### src/rtl/decode_stage.sv
// Instruction decode stage with a two-entry (output + skid) elastic buffer.
// Decodes if_instr combinationally and registers the fields into OUT, or into
// SKID when OUT is stalled, so id_ready never depends on ex_ready in the same cycle.
// Ports:
//   clk, rst (async, active-low)
//   if_valid/if_instr/if_pc/id_ready : fetch-side handshake and payload
//   flush                            : drop everything held and incoming
//   ex_valid/ex_ready                : execute-side handshake
//   firstLevelDecode .. illegal, pc  : registered decoded fields of OUT
module decode_stage #(
  parameter int unsigned PC_W = 16
) (
  input  logic            clk,
  input  logic            rst,
  input  logic            if_valid,
  input  logic [31:0]     if_instr,
  input  logic [PC_W-1:0] if_pc,
  output logic            id_ready,
  input  logic            flush,
  input  logic            ex_ready,
  output logic            ex_valid,
  output logic [1:0]      firstLevelDecode,
  output logic            specialEncoding,
  output logic [3:0]      secondLevelDecode,
  output logic [2:0]      aluFunctions,
  output logic [3:0]      branchInstruction,
  output logic [3:0]      rd,
  output logic [3:0]      rs1,
  output logic [15:0]     imm,
  output logic [PC_W-1:0] pc,
  output logic            illegal
);

  localparam int unsigned IMM_W = 16;
  localparam int unsigned RAW_W = 14;

  typedef struct packed {
    logic [1:0]      fld;
    logic            spec;
    logic [3:0]      sec;
    logic [2:0]      alu;
    logic [3:0]      br;
    logic [3:0]      rd;
    logic [3:0]      rs1;
    logic [IMM_W-1:0] imm;
    logic            illegal;
    logic [PC_W-1:0] pc;
  } dec_t;

  dec_t dec_c;
  dec_t out_q, out_d;
  dec_t skid_q, skid_d;
  logic out_valid_q, out_valid_d;
  logic skid_valid_q, skid_valid_d;
  logic id_ready_q, id_ready_d;
  logic in_xfer_c;
  logic is_branch_c;

  // Combinational field extraction from the incoming word.
  always_comb begin
    is_branch_c   = (if_instr[31:30] == 2'b11);
    dec_c         = '0;
    dec_c.fld     = if_instr[31:30];
    dec_c.spec    = if_instr[29];
    dec_c.sec     = if_instr[28:25];
    dec_c.alu     = if_instr[24:22];
    dec_c.br      = is_branch_c ? if_instr[21:18] : 4'b0000;
    dec_c.rd      = is_branch_c ? 4'b0000 : if_instr[21:18];
    dec_c.rs1     = if_instr[17:14];
    // Sign bit is instr[13] only when the special-encoding bit requests it.
    dec_c.imm     = {{(IMM_W-RAW_W){if_instr[13] & if_instr[29]}}, if_instr[13:0]};
    dec_c.illegal = is_branch_c & if_instr[29];
    dec_c.pc      = if_pc;
  end

  // Next-state for OUT/SKID; flush overrides every other update.
  always_comb begin
    out_d        = out_q;
    skid_d       = skid_q;
    out_valid_d  = out_valid_q;
    skid_valid_d = skid_valid_q;
    in_xfer_c    = if_valid & id_ready_q;

    if (flush) begin
      out_valid_d  = 1'b0;
      skid_valid_d = 1'b0;
    end else if (!out_valid_q || ex_ready) begin
      if (skid_valid_q) begin
        out_d        = skid_q;
        out_valid_d  = 1'b1;
        skid_valid_d = 1'b0;
      end else if (in_xfer_c) begin
        out_d       = dec_c;
        out_valid_d = 1'b1;
      end else begin
        out_valid_d = 1'b0;
      end
    end else if (in_xfer_c) begin
      // OUT stalled: park the new instruction in SKID.
      skid_d       = dec_c;
      skid_valid_d = 1'b1;
    end

    id_ready_d = ~skid_valid_d;
  end

  // State registers.
  always_ff @(posedge clk or negedge rst) begin
    if (!rst) begin
      out_q        <= '0;
      skid_q       <= '0;
      out_valid_q  <= 1'b0;
      skid_valid_q <= 1'b0;
      id_ready_q   <= 1'b1;
    end else begin
      out_q        <= out_d;
      skid_q       <= skid_d;
      out_valid_q  <= out_valid_d;
      skid_valid_q <= skid_valid_d;
      id_ready_q   <= id_ready_d;
    end
  end

  assign id_ready          = id_ready_q;
  assign ex_valid          = out_valid_q;
  assign firstLevelDecode  = out_q.fld;
  assign specialEncoding   = out_q.spec;
  assign secondLevelDecode = out_q.sec;
  assign aluFunctions      = out_q.alu;
  assign branchInstruction = out_q.br;
  assign rd                = out_q.rd;
  assign rs1               = out_q.rs1;
  assign imm               = out_q.imm;
  assign illegal           = out_q.illegal;
  assign pc                = out_q.pc;

endmodule

### config.mk
export PLATFORM = asap7
export DESIGN_NAME = decode_stage
export DESIGN_NICKNAME = d
export VERILOG_FILES = /design/src/rtl/decode_stage.sv
export SDC_FILE = /design/constraint.sdc
export NUM_CORES = 1
export LEC_CHECK = 0
export BUFFER_PORTS_ARGS = -buffer_cell BUFx2_ASAP7_75t_R
export CAP_MARGIN = 10
export CORE_ASPECT_RATIO = 0.75
export CORE_MARGIN = 1
export CORE_UTILIZATION = 36
export CORNER = BC
export DETAILED_ROUTE_END_ITERATION = 16
export PLACE_DENSITY = 0.55
export SLEW_MARGIN = 40
export SYNTH_ARGS = -nofsm -noshare
export SYNTH_HDL_FRONTEND = slang
export SYNTH_SLANG_ARGS = --single-unit
### constraint.sdc
# times in ps, capacitances in fF
create_clock -name clk -period 220 [get_ports clk]
set_input_delay 44 -clock clk [delete_from_list [all_inputs] [get_ports clk]]
set_output_delay 44 -clock clk [all_outputs]
set_load 2 [all_outputs]
* Word-level counts from Yosys, hierarchy flattened
Cells that the tools add are included.
** Word-level totals
- Output and inout bits :: 57
- Register bits :: 112
** Operators by class
- Muxes and demuxes :: 11
- Reductions and logical operators :: 6
- Bitwise gates (word level) :: 6
- Equality and inequality tests :: 1
** Operators by type and width (count)
- $mux W55 :: 2
- $mux W4 :: 2
- $mux W1 :: 7
- $reduce_and A3 Y1 :: 2
- $reduce_bool A2 Y1 :: 2
- $and A1 B1 Y1 :: 3
- $not A1 Y1 :: 3
- $eq A2 B2 Y1 const B :: 1
- $logic_not A1 Y1 :: 1
- $logic_or A1 B1 Y1 :: 1

* Logic depth before layout (Yosys ltp)
Gate-level depths: netlist (run 1).
- Depth in word-level cells :: 5
- Mapped depth :: 6

* Least setup slack after synthesis (run 1)
OpenSTA, ideal clock, no wires.
- Path kind :: reg-to-reg
- Start :: reg out_valid_q, in the netlist ex_valid
- End :: reg skid_q[42] (netlist bit)
- Setup slack :: 49.8 ps
- Data required time :: 205.4 ps
- Cell stages (with the launch flop) :: 7
- Period minus slack after synthesis :: 170.2 ps
- Arrival :: 155.5 ps
- Setup time :: 14.6 ps
- Path through :: DFFASRHQNx1 -> NOR2x1 -> AND4x1 -> BUFx3 -> BUFx3 -> AND3x1 -> AO21x2
** Between the ends
- Longest elaborated chain between the ends :: 4
** RTL lines
- start: declaration :: RTL line 53 : logic out_valid_q, out_valid_d;
- start signal: assignment :: RTL line 118 : out_valid_q <= out_valid_d;
- $logic_not A1 Y1 :: RTL line 87 : end else if (!out_valid_q || ex_ready) begin
- $logic_or A1 B1 Y1 :: RTL line 87
- $not A1 Y1 (no line)
- $reduce_and A3 Y1 (no line)
- end signal: assignment :: RTL line 117 : skid_q <= skid_d;
- end: declaration :: RTL line 52 : dec_t skid_q, skid_d;
No other way between the ends.
A chain may end at the register's enable or synchronous reset.

* Worst setup path after layout (run 1)
- Start :: reg skid_valid_q
- End :: reg out_q (netlist bit pc[2])
** Between the ends
- Longest elaborated chain between the ends :: 2
- Elaborated cells on any way between the ends :: 3
- Those cells by class :: mux: 1; reduce/logical: 2
** RTL lines
- start: declaration :: RTL line 54 : logic skid_valid_q, skid_valid_d;
- start signal: assignment :: RTL line 119 : skid_valid_q <= skid_valid_d;
- $reduce_bool A2 Y1 (no line)
- $reduce_and A3 Y1 (no line)
- end signal: assignment :: RTL line 116 : out_q <= out_d;
- end: declaration :: RTL line 51 : dec_t out_q, out_d;
Several ways; a longest one is shown, not always the timed one.

==> results.txt, run 1 <==
The portion of synthesized cell area occupied by the leading cell type was 52.3%. The cell depth of the worst flop-to-flop path is 5, and the critical path arrival is 233 ps. The flow ran to the end, and the final reports show no timing, DRC or antenna violations. The CTS buffer count is 9, and the register bit count reported by yosys is 111. The worst setup path is launched from a flop.

Setup repair after global routing left no endpoint under its margin. After detailed routing, the number of remaining DRC violations is 0. The total vias in the final route is 5,704, and the ratio of cells with drive above 1 in the final layout is 26.8%. In this run the worst path has a maximum fanout of 102.

The first detailed-routing pass took 3 iterations. Via count of the first global-routing pass: 5,331. By startpoint and endpoint, the worst setup path is classified as reg2reg. The run gives 0 as the number of diodes added for antenna fixing. The endpoint of the most critical register-to-register path is pc[2]$_DFFE_PN0P_. Dividing the synthesized area by the synthesized cell count gives 0.146 um^2. The run gives 111 as the number of clock sinks seen by CTS.

TritonCTS built the clock tree. The slowest stage of the critical path belongs to the cell DFFASRHQNx1_ASAP7_75t_R. Counting flops with an async set or reset pin after synthesis yields a share of 100%. The cell area that synthesis handed to floorplanning was 80.4 um^2.

The worst stage delay on the critical path is 54 ps, and the total negative slack for setup checks is 0 ps. The row count came out at 47. The least setup slack across all paths after layout is 31.8 ps. Setup slack on the worst reg-to-reg path comes out at 32 ps. For the worst-skew pair, the clock arrives at the later sink with an insertion delay of 51 ps. The tools report the initial cell density of the core as 36.8%. Setup violations remaining at the end of the flow were counted as 0. The die width was 19.3 um; the fraction of the cycle the final worst path needs was 85.5%. Between clock sinks in the finished design, the worst skew comes to 4.25 ps. In this run the tightest slew margin relative to its limit is 64.5%.

Transition at the pin with the smallest max-transition slack: 114 ps. The reg-to-reg critical path startpoint is skid_valid_q$_DFF_PN0_. The analysis attributes to cell leakage a power of 45.7 nW. The count of buffers added on input and output ports is 109. The worst setup path is captured at a flop. By area the synthesized netlist is led by DFFASRHQNx1_ASAP7_75t_R, AOI21x1_ASAP7_75t_R, AND3x1_ASAP7_75t_R. In this run the power density over the cells is 20,400 nW/um^2. Once the clock tree was built, the setup fixing pass inserted 0 buffers.

The logs give 86 for the count of routing violations after the opening detailed-route iteration and 814 for the total number of nets in the final design. The share of the yosys chip area belonging to registers was 52.3%; the global-route wire length before repair was 2740 um. The run gives 288 um^2 as the floorplan die area. Entering global routing, the biggest net connects 103 pins. Total track usage: 7.39%. Based on the critical path, the design can be clocked at up to 5310 MHz.

The floorplan core area was 219 um^2. The critical path starts at skid_valid_q$_DFF_PN0_. The critical path goes through BUFx24 -> NAND2x1 -> OA21x2 -> AND3x1 -> AOI21x1. The H-tree was split into 3 levels.

The detail route stage leaves a number of antenna-violating nets equal to 0. The number of different library cells used by synthesis comes to 19. The yosys synthesis warning count was 1. The tools report the capture point of the critical path as pc[2]$_DFFE_PN0P_. The aggregate routed wire length came out at 1730 um. The sum of overflow across all layers after global routing came out at 0. Across the VDD grid, the largest voltage drop is 5.72 mV. The number of max-capacitance violations reported is 0. Routability-driven placement finished with a final weighted congestion of 0.525.

The clock period could shrink to 188 ps. The path type of the worst min-delay path was in2async. For the worst endpoint required time, the log shows 265 ps. In the routed layout, each cell is associated on average with a via count of 6.63. The relative area change from synthesis to final layout is 20.7%, and the number of instances in the synthesized netlist is 551. Clock tree synthesis selected as its root buffer the cell BUFx4_ASAP7_75t_R. The cell taking the most area after synthesis is DFFASRHQNx1_ASAP7_75t_R. 110 I/O pins were placed. Detailed placement finished with a half-perimeter wire length of 1180 um.

The die outline height works out to 14.9 um. After detailed routing, the average wire length per cell comes to 2.01 um. The logs give 2 for the buffer depth of the longest clock path and 38.5 ps for the pre-CTS worst setup slack. Clock-pin slew was measured on the worst setup and hold paths at 25 ps. Among all flip-flop cells after synthesis, the most frequent one is DFFASRHQNx1_ASAP7_75t_R. The most used standard cell by instance count after synthesis was DFFASRHQNx1_ASAP7_75t_R. Counting instances in the post-synthesis netlist gives the leading cell types as DFFASRHQNx1_ASAP7_75t_R, INVx1_ASAP7_75t_R, AND3x1_ASAP7_75t_R. For the number of pins exceeding their max-slew limit in the final report, the log shows 0. The number of hold-slack violations in the final timing report is 0.
cell usage in the layout (no fill, tap or decap):
cell type and n:
BUFx8_ASAP7_75t_R 1, BUFx3_ASAP7_75t_R 9, BUFx12_ASAP7_75t_R 1, BUFx2_ASAP7_75t_R 111
AO21x2_ASAP7_75t_R 2, INVx5_ASAP7_75t_R 3, AO21x1_ASAP7_75t_R 53, DFFASRHQNx1_ASAP7_75t_R 111
BUFx4_ASAP7_75t_R 9, NAND2x1_ASAP7_75t_R 49, AND4x2_ASAP7_75t_R 1, BUFx24_ASAP7_75t_R 2
AND2x2_ASAP7_75t_R 1, OA21x2_ASAP7_75t_R 45, BUFx6f_ASAP7_75t_R 7, INVx4_ASAP7_75t_R 2
NAND2x2_ASAP7_75t_R 1, AOI21x1_ASAP7_75t_R 55, OR5x1_ASAP7_75t_R 1, INVx1_ASAP7_75t_R 69
INVx2_ASAP7_75t_R 1, OA22x2_ASAP7_75t_R 9, NOR2x1_ASAP7_75t_R 46, TIEHIx1_ASAP7_75t_R 111
AND3x1_ASAP7_75t_R 66
area by class of cell:
type	instances	area (um^2)
repair buffers	129	10.8
fillers	1109	122
multi-input cells	329	31.7
clock inverters	5	0.481
inverters	70	3.08
well taps	94	2.74
flip-flops and latches	111	42.1
clock buffers	11	1.33
tie cells	111	4.86
cells by family (layout without fill, tap and decap cells):
kind of cell / count (synthesis) / count (layout) / share of synthesized area, %
flip-flops: 111 / 111 / 52.3
buffers and inverters: 110 / 215 / 8.21
AO/OA/AOI/OAI: 164 / 164 / 21.3
other: 1 / 111 / 0.0544
AND/OR/NAND/NOR: 165 / 165 / 18.1
flip-flops by register name, summed over array words and instances, names as in the netlist, 2 cells and up:
name               flops
aluFunctions           3
branchInstruction      4
firstLevelDecode       2
imm                   15
pc                    16
rd                     4
rs1                    4
secondLevelDecode      4
skid_q                54
per-stage QoR:
stage	total power [W]	hold WS, ps	utilization, %	instances	instance area, um^2
global placement	0.00155	39.2	43.5	842	95.1
detailed placement	0.00156	39.4	43.5	842	95.1
global route	0.00205	0.0540	44.4	860	97.0
finish	0.00198	2.10	44.4	860	97.0
floorplan	0.00139	18.2	-	661	85.2
CTS	0.00199	1.66	44.3	858	96.9
worst min-delay path by stage:
| stage | startpoint | endpoint | slack, ps | cells past startpoint |
|---|---|---|---|---|
| detailed placement | rd[1]$_DFFE_PN0P_ | rd[1]$_DFFE_PN0P_ | 39 | 1 |
| global placement | pc[8]$_DFFE_PN0P_ | pc[8]$_DFFE_PN0P_ | 39 | 1 |
| CTS | if_instr[12] | skid_q[29]$_DFFE_PN0P_ | 2 | 2 |
| floorplan | rst | id_ready$_DFF_PN1_ | 18 | 0 |
| finish | rst | rs1[1]$_DFFE_PN0P_ | 2 | 1 |
| global route | if_instr[15] | skid_q[34]$_DFFE_PN0P_ | 0.05 | 2 |
report_power, final:
part	leakage (nW)	internal, W	switching (W)	total [W]
clock	1.44	0.000167	0.000269	0.000437
sequential	13.2	0.000878	0.000125	0.00100
combinational	31.1	0.000268	0.000267	0.000536
total	45.7	0.00131	0.000662	0.00198
repair_timing:
item | 4_1_cts | 5_1_grt
hold endpoints to repair | 0 | 2
hold buffers | 0 | 2
gates resized for setup | 0 | 0
per-layer routing:
layer / global-route usage, % / wire length (um)
M2: 18.2 / 745
M3: 13.6 / 791
M4: 2.60 / 137
M5: 2.08 / 58
M6: 0 / 0
M7: 0 / 0
worst max-delay path: cells and delay by family, from the launching register on:
kind / cells / cell delay [ps]
buffers and inverters: 1 / 34
AO/OA/AOI/OAI: 2 / 26
AND/OR/NAND/NOR: 2 / 44
flip-flops: 1 / 54
(Power assumes the default switching activity.)
==> inputs of run 2 (changes only) <==
==> constraint.sdc (replaced) <==
# times in ps, capacitances in fF
create_clock -name clk -period 191 [get_ports clk]
set_input_delay 19.1 -clock clk [delete_from_list [all_inputs] [get_ports clk]]
set_output_delay 19.1 -clock clk [all_outputs]
set_load 2 [all_outputs]
==> results.txt, run 2 (synthesis gave the netlist of run 1 again) <==
For the floorplan die area, the log shows 288 um^2 (unchanged). The flow ran to the end, and the final reports show no timing, DRC or antenna violations. In the layout the commonest cells are BUFx2_ASAP7_75t_R, DFFASRHQNx1_ASAP7_75t_R, TIEHIx1_ASAP7_75t_R, INVx1_ASAP7_75t_R, AND3x1_ASAP7_75t_R.

The buffer depth of the longest clock path was 2 (unchanged). The sum of overflow across all layers after global routing is 0 (unchanged). The cell depth of the worst hold path was 4; the maximum number of pins on one net before global-route repair was 82 (-20%).

CTS buffer count: 9 (unchanged). In this design, the critical path's most frequently occurring cell is BUFx3_ASAP7_75t_R. For hold timing, the worst endpoint is skid_q[22]$_DFFE_PN0P_. Number of hold-slack violations in the final timing report: 0 (unchanged). The cell family contributing the most delay on the critical path was flip-flops.

The average vias per placed instance is 6.35 (-4.2%). The tools report the global-route wire length before repair as 2930 um (+7.0%). The total track usage is 7.84% (+0.45 points).

Number of buffers inserted by post-CTS setup repair: 0 (unchanged). The detailed-routing wirelength on M2 came out at 772 um (+3.6%). The tools report the final cell utilization of the core as 47.7% (+3.3 points). The worst voltage drop across the vdd grid was 5.38 mV (-6.0%); the die width was 19.3 um (unchanged). The run gives 0 (unchanged) as the number of pins exceeding their max-slew limit in the final report. The total of cells resized after clock tree synthesis is 0 (unchanged), and the die outline height is 14.9 um (unchanged).

Master of the slowest instance on the critical path: DFFASRHQNx1_ASAP7_75t_R. The detailed-route DRC error count came out at 0 (unchanged). In this run the clock root is driven by a BUFx4_ASAP7_75t_R.

The logs give 219 ps (-14 ps) for the critical path arrival and 110 (unchanged) for the number of primary I/O pins. In this run the critical register-to-register path is captured at skid_q[14]$_DFFE_PN0P_. The total number of nets in the final design came out at 917 (+13%). The final count of negative-setup-slack endpoints came out at 0 (unchanged).

Maximum net fanout on the critical path: 13 (-87%). The power per standard cell area came out at 22,300 nW/um^2 (+9.3%). The run gives 1820 um (+4.9%) as the aggregate routed wire length. Path type of the worst min-delay path: in2reg. The logs give 229 ps (-36 ps) for the worst endpoint required time and 100 (+100) for the hold buffer count at cts.

The total vias in the final route is 6,112 (+7.2%), and the wire length per cell after detailed routing is 1.89 um (-6.2%). The type of the setup path with the least slack was reg2reg. The total negative slack for setup checks was 0 ps (unchanged). Setup repair after global routing left no endpoint under its margin.

The run gives 3.58 ps (+1.47 ps) as the worst hold slack. The placed wire-length estimate after detailed placement is 1200 um (+1.7%). The run gives 79.8% (+15 points) as the normalized max-slew margin.

The tools report the clock latency on the worst-skew pair as 50 ps (about the same). The worst setup path is captured at a flop. The logs give 9 ps (-22 ps) for the setup slack on the worst flop-to-flop path and 3 (unchanged) for the total iterations of the first detailed-routing run. The register with the most flip-flops in the final layout is skid_q. The initial cell density of the core is 36.8% (unchanged). The library cell used most frequently in the layout, excluding fill and tap cells, is BUFx2_ASAP7_75t_R. The logs give 50.0 nW (+9.4%) for the static power due to leakage and 1,152 (+3.9%) for the final-layout fill cell count. The number of max-capacitance violations reported is 0 (unchanged), and the relative area change from synthesis to final layout is 29.6%. Walking the worst path, the cells encountered are NOR2x1 -> AND4x2 -> BUFx3 -> BUFx3 -> AO21x1. For the upper clock frequency limit, the log shows 5510 MHz (+3.6%). Reg-to-reg critical path startpoint: ex_valid$_DFFE_PN0P_.

The logs give 106 (+23%) for the count of routing violations after the opening detailed-route iteration and 830 um (+4.9%) for the routed length on M3. The clock skew after layout was 4.02 ps (-0.228 ps). For the number of diodes added for antenna fixing, the log shows 0 (unchanged). Cell depth of the worst flop-to-flop path: 5 (unchanged). The number of port buffers came out at 109 (unchanged). In this run the worst setup path begins at ex_valid$_DFFE_PN0P_. The fraction of the cycle the final worst path needs works out to 95.1% (+9.6 points).

The number of antenna-violating nets in the routed design was 0 (unchanged); the worst stage delay on the critical path was 51 ps (-2 ps). Sum of buffers and inverters on the critical path: 2 (+1). The tools report the final estimated routing congestion in global placement as 0.539 (+2.6%).

The post-CTS clock slew at the launch and capture registers of the worst setup and hold paths came out at 24 ps (about the same). The flip-flop count of the largest register after layout is 54 (unchanged), and the transition at the pin with the smallest max-transition slack is 64.7 ps (-49.0 ps). The run gives 47 (unchanged) as the row count. The tools report the M4 routed wirelength as 155 um (+13%). The ratio of cells with drive above 1 in the final layout works out to 35.4% (+8.6 points). The number of clock sinks seen by CTS is 111 (unchanged), and the post-placement cell area is 95.2 um^2 (about the same). The via count of the first global-routing pass was 5,871 (+10%). The floorplan core area came out at 219 um^2 (unchanged). H-tree depth: 3 (unchanged).

STA classifies the critical path startpoint as a flop. The worst hold path startpoint was if_instr[5]. The final critical delay including setup and external delays was 182 ps (-6.55 ps); the final design instance area without fill was 104 um^2 (+7.4%). TritonCTS built the clock tree.
==> run 2: cell types whose count changed in the layout (fill, tap and decap cells not counted) <==
| cell | change |
|---|---|
| INVx5_ASAP7_75t_R | -3 |
| INVx3_ASAP7_75t_R | +2 |
| BUFx3_ASAP7_75t_R | +6 |
| INVx4_ASAP7_75t_R | -2 |
| BUFx12_ASAP7_75t_R | +1 |
| BUFx24_ASAP7_75t_R | -1 |
| BUFx2_ASAP7_75t_R | +99 |
==> run 2: worst min-delay path, delay by kind of cell <==
family | cells | cell delay [ps]
AOI/OAI and AO/OA | 1 | 14
buffers and inverters | 3 | 36
==> run 2: cell type report <==
type	count	area (um^2)	share of cell area, %
clock buffer	13	1.63	1.57
clock inverter	2	0.146	0.140
inverter	70	3.08	2.95
multi-input combinational	329	31.7	30.4
sequential	111	42.1	40.4
tap	94	2.74	2.63
tie	111	4.86	4.66
timing repair buffer	232	18.0	17.3
==> run 2: routing by layer <==
metal	vias to the layer above	share of wire [%]	track usage (%)
M1	2303	-	-
M2	3429	42	19.3
M3	319	46	14.7
M4	61	8.5	2.54
M5	0	3.2	2.07
M6	0	0	0
M7	-	0	0
==> run 2: how the worst max path moves through the flow <==
stage,endpoint,depth (start not counted)
after floorplan,skid_q[42]$_DFFE_PN0P_,6
after global placement,skid_q[14]$_DFFE_PN0P_,5
after detailed placement,skid_q[14]$_DFFE_PN0P_,5
after CTS,aluFunctions[2]$_DFFE_PN0P_,5
after global routing,aluFunctions[2]$_DFFE_PN0P_,5
final,skid_q[14]$_DFFE_PN0P_,5
==> run 2: metrics by stage <==
stage	power, W	setup WS (ps)	cells
after floorplan	0.00160	20.8	661
after global placement	0.00179	18.0	847
after detailed placement	0.00180	16.9	847
after CTS	0.00233	12.3	962
after global routing	0.00240	5.86	962
final	0.00232	9.38	962
==> run 2: report_power, final <==
part	internal (W)	switching (W)
registers	0.00101	0.000144
clock network	0.000220	0.000283
logic	0.000342	0.000320
total	0.00157	0.000746
==> inputs of run 3 (changes only) <==
--- a/config.mk
+++ b/config.mk
@@ -6,11 +6,12 @@
 export NUM_CORES = 1
 export LEC_CHECK = 0
 export BUFFER_PORTS_ARGS = -buffer_cell BUFx2_ASAP7_75t_R
-export CAP_MARGIN = 10
+export CAP_MARGIN = 20
 export CORE_ASPECT_RATIO = 0.75
 export CORE_MARGIN = 1
 export CORE_UTILIZATION = 36
 export CORNER = BC
+export CTS_BUF_LIST = BUFx4_ASAP7_75t_R BUFx8_ASAP7_75t_R
 export DETAILED_ROUTE_END_ITERATION = 16
 export PLACE_DENSITY = 0.55
 export SLEW_MARGIN = 40
==> results.txt, run 3 (synthesis gave the netlist of run 1 again) <==
The initial cell density of the core is 36.8% (unchanged), and the wire length per cell after detailed routing is 1.89 um (+0.17%). The total number of nets in the final design is 917 (unchanged), and the ratio of cells with drive above 1 in the final layout is 35.4% (unchanged). The tools report the worst endpoint required time as 229 ps (about the same).

The critical path arrival is 219 ps (about the same), and the number of diodes added for antenna fixing is 0 (unchanged). The tools report the clock skew after layout as 3.98 ps (-0.0408 ps). The hold buffer count at cts was 100 (unchanged). The die width is 19.3 um (unchanged), and the floorplan core area is 219 um^2 (unchanged). For the final design instance area without fill, the log shows 104 um^2 (-0.31%). Detailed-routing wirelength on M2: 765 um (-0.91%).

The number of buffers inserted by post-CTS setup repair was 0 (unchanged). The final-layout fill cell count is 1,154 (+0.17%). The library cell used most frequently in the layout, excluding fill and tap cells, is BUFx2_ASAP7_75t_R.

The upper clock frequency limit was 5510 MHz (about the same). The library cells used most frequently in the layout, excluding fill and tap cells, are BUFx2_ASAP7_75t_R, DFFASRHQNx1_ASAP7_75t_R, TIEHIx1_ASAP7_75t_R, INVx1_ASAP7_75t_R, AND3x1_ASAP7_75t_R. The buffer depth of the longest clock path is 2 (unchanged), and the via count of the first global-routing pass is 5,874 (+0.051%). The relative area change from synthesis to final layout was 29.2%; the floorplan die area was 288 um^2 (unchanged). The H-tree depth was 3 (unchanged). The worst setup path is captured at a flop. The path class of the tightest hold or removal check is in2reg. The sum of overflow across all layers after global routing was 0 (unchanged). The total negative slack for setup checks is 0 ps (unchanged), and the die outline height is 14.9 um (unchanged). The tools report the total of cells resized after clock tree synthesis as 0 (unchanged). The final cell utilization of the core is 47.5% (-0.15 points).

The logs give 6,141 (+0.47%) for the total vias in the final route and 9 (unchanged) for the CTS buffer count. The post-CTS clock slew at the launch and capture registers of the worst setup and hold paths was 25 ps (about the same); the final count of negative-setup-slack endpoints was 0 (unchanged). The average vias per placed instance is 6.38 (+0.47%). The element type at the critical path start was a flop. The area used by multi-input combinational logic was 31.7 um^2 (unchanged); the pre-CTS worst setup slack was 16.9 ps (unchanged). The number of max-capacitance violations reported came out at 0 (unchanged). TritonCTS built the clock tree.

The maximum net fanout on the critical path works out to 13 (unchanged). The flip-flop count of the largest register after layout was 54 (unchanged); the placed wire-length estimate after detailed placement was 1200 um (unchanged). The number of clock sinks seen by CTS is 111 (unchanged).

The number of port buffers came out at 109 (unchanged). The final estimated routing congestion in global placement came out at 0.539 (unchanged). Register with the highest flop count: skid_q. The combined flip-flop and latch cell area was 42.1 um^2 (unchanged); the clock latency on the worst-skew pair was 50 ps (about the same). For the number of primary I/O pins, the log shows 110 (unchanged). The run gives 2930 um (about the same) as the global-route wire length before repair.

The number of hold-slack violations in the final timing report was 0 (unchanged). CTS placed an instance of BUFx4_ASAP7_75t_R at the clock tree root. The worst setup path is of the reg2reg kind. The worst voltage drop across the vdd grid was 5.38 mV (about the same); the normalized max-slew margin was 79.9% (about the same). For the number of antenna-violating nets in the routed design, the log shows 0 (unchanged). The final critical delay including setup and external delays is 182 ps (-0.0101 ps), and the maximum number of pins on one net before global-route repair is 82 (unchanged).

The detailed-route DRC error count is 0 (unchanged), and the aggregate routed wire length is 1820 um (+0.17%). The count of routing violations after the opening detailed-route iteration is 122 (+15%), and the routed length on M3 is 829 um (-0.12%). The transition at the pin with the smallest max-transition slack was 64.4 ps (-0.251 ps).

Fraction of the cycle the final worst path needs: 95.1% (about the same). The flow ran to the end, and the final reports show no timing, DRC or antenna violations. The sum of internal, switching and leakage power was 0.00226 W (-2.6%); the M4 routed wirelength was 166 um (+7.1%). The total track usage was 7.86% (+0.017 points); the least setup slack across all paths after layout was 9.39 ps (+0.0102 ps). The number of pins exceeding their max-slew limit in the final report is 0 (unchanged), and the static power due to leakage is 49.6 nW (-0.72%).

The power per standard cell area was 21,700 nW/um^2 (-2.3%). The post-placement cell area is 95.2 um^2 (unchanged). For the row count, the log shows 47 (unchanged).

Setup repair after global routing left no endpoint under its margin. The total iterations of the first detailed-routing run came out at 3 (unchanged).
run 3: cell count changes in the layout (fill, tap and decap cells not counted):
cell / before / now
BUFx12_ASAP7_75t_R: 2 / 0
BUFx2_ASAP7_75t_R: 210 / 209
INVx2_ASAP7_75t_R: 1 / 3
BUFx4_ASAP7_75t_R: 9 / 10
run 3: critical path, stage by stage (launching register included):
cell	delay (ps)
DFFASRHQNx1_ASAP7_75t_R	51
NOR2x1_ASAP7_75t_R	19
AND4x2_ASAP7_75t_R	30
BUFx3_ASAP7_75t_R	18
BUFx3_ASAP7_75t_R	25
AO21x1_ASAP7_75t_R	20
run 3: worst paths after layout:
path,from,to,slack [ps],cells past startpoint
min in group asynchronous,rst,id_ready$_DFF_PN1_,4,4
worst min register to register,aluFunctions[2]$_DFFE_PN0P_,aluFunctions[2]$_DFFE_PN0P_,40,1
worst max register to register,ex_valid$_DFFE_PN0P_,skid_q[14]$_DFFE_PN0P_,9,5
worst min-delay path,if_instr[16],skid_q[35]$_DFFE_PN0P_,3,4
worst max-delay path,ex_valid$_DFFE_PN0P_,skid_q[14]$_DFFE_PN0P_,9,5
max in group asynchronous,rst,skid_q[31]$_DFFE_PN0P_,135,5
run 3: where the power goes:
group          leakage, nW  switching (W)  internal (W)
sequential            13.2       0.000144       0.00101
combinational         35.4       0.000320      0.000342
clock                 1.08       0.000283      0.000159
total                 49.6       0.000747       0.00151
run 3: final cells by class:
class | count | share of cell area, %
Clock buffer | 11 | 1.15
Clock inverter | 4 | 0.253
Inverter | 70 | 2.96
Multi-Input combinational cell | 329 | 30.5
Sequential cell | 111 | 40.5
Tap cell | 94 | 2.64
Tie cell | 111 | 4.67
Timing Repair Buffer | 232 | 17.3
run 3: metal layers:
| metal | track usage, % | up-vias | part of all wire (%) |
|---|---|---|---|
| M1 | - | 2303 | - |
| M2 | 19.3 | 3432 | 42 |
| M3 | 14.7 | 344 | 46 |
| M4 | 2.54 | 62 | 9.1 |
| M5 | 2.11 | 0 | 3.2 |
| M6 | 0 | 0 | 0 |
| M7 | 0 | - | 0 |
run 3: through the flow:
step / hold WS (ps) / cells
after floorplan: -6.69 / 661
after global placement: 35.4 / 847
after detailed placement: 35.5 / 847
after CTS: 0.712 / 962
after global routing: 0.247 / 962
final: 3.28 / 962
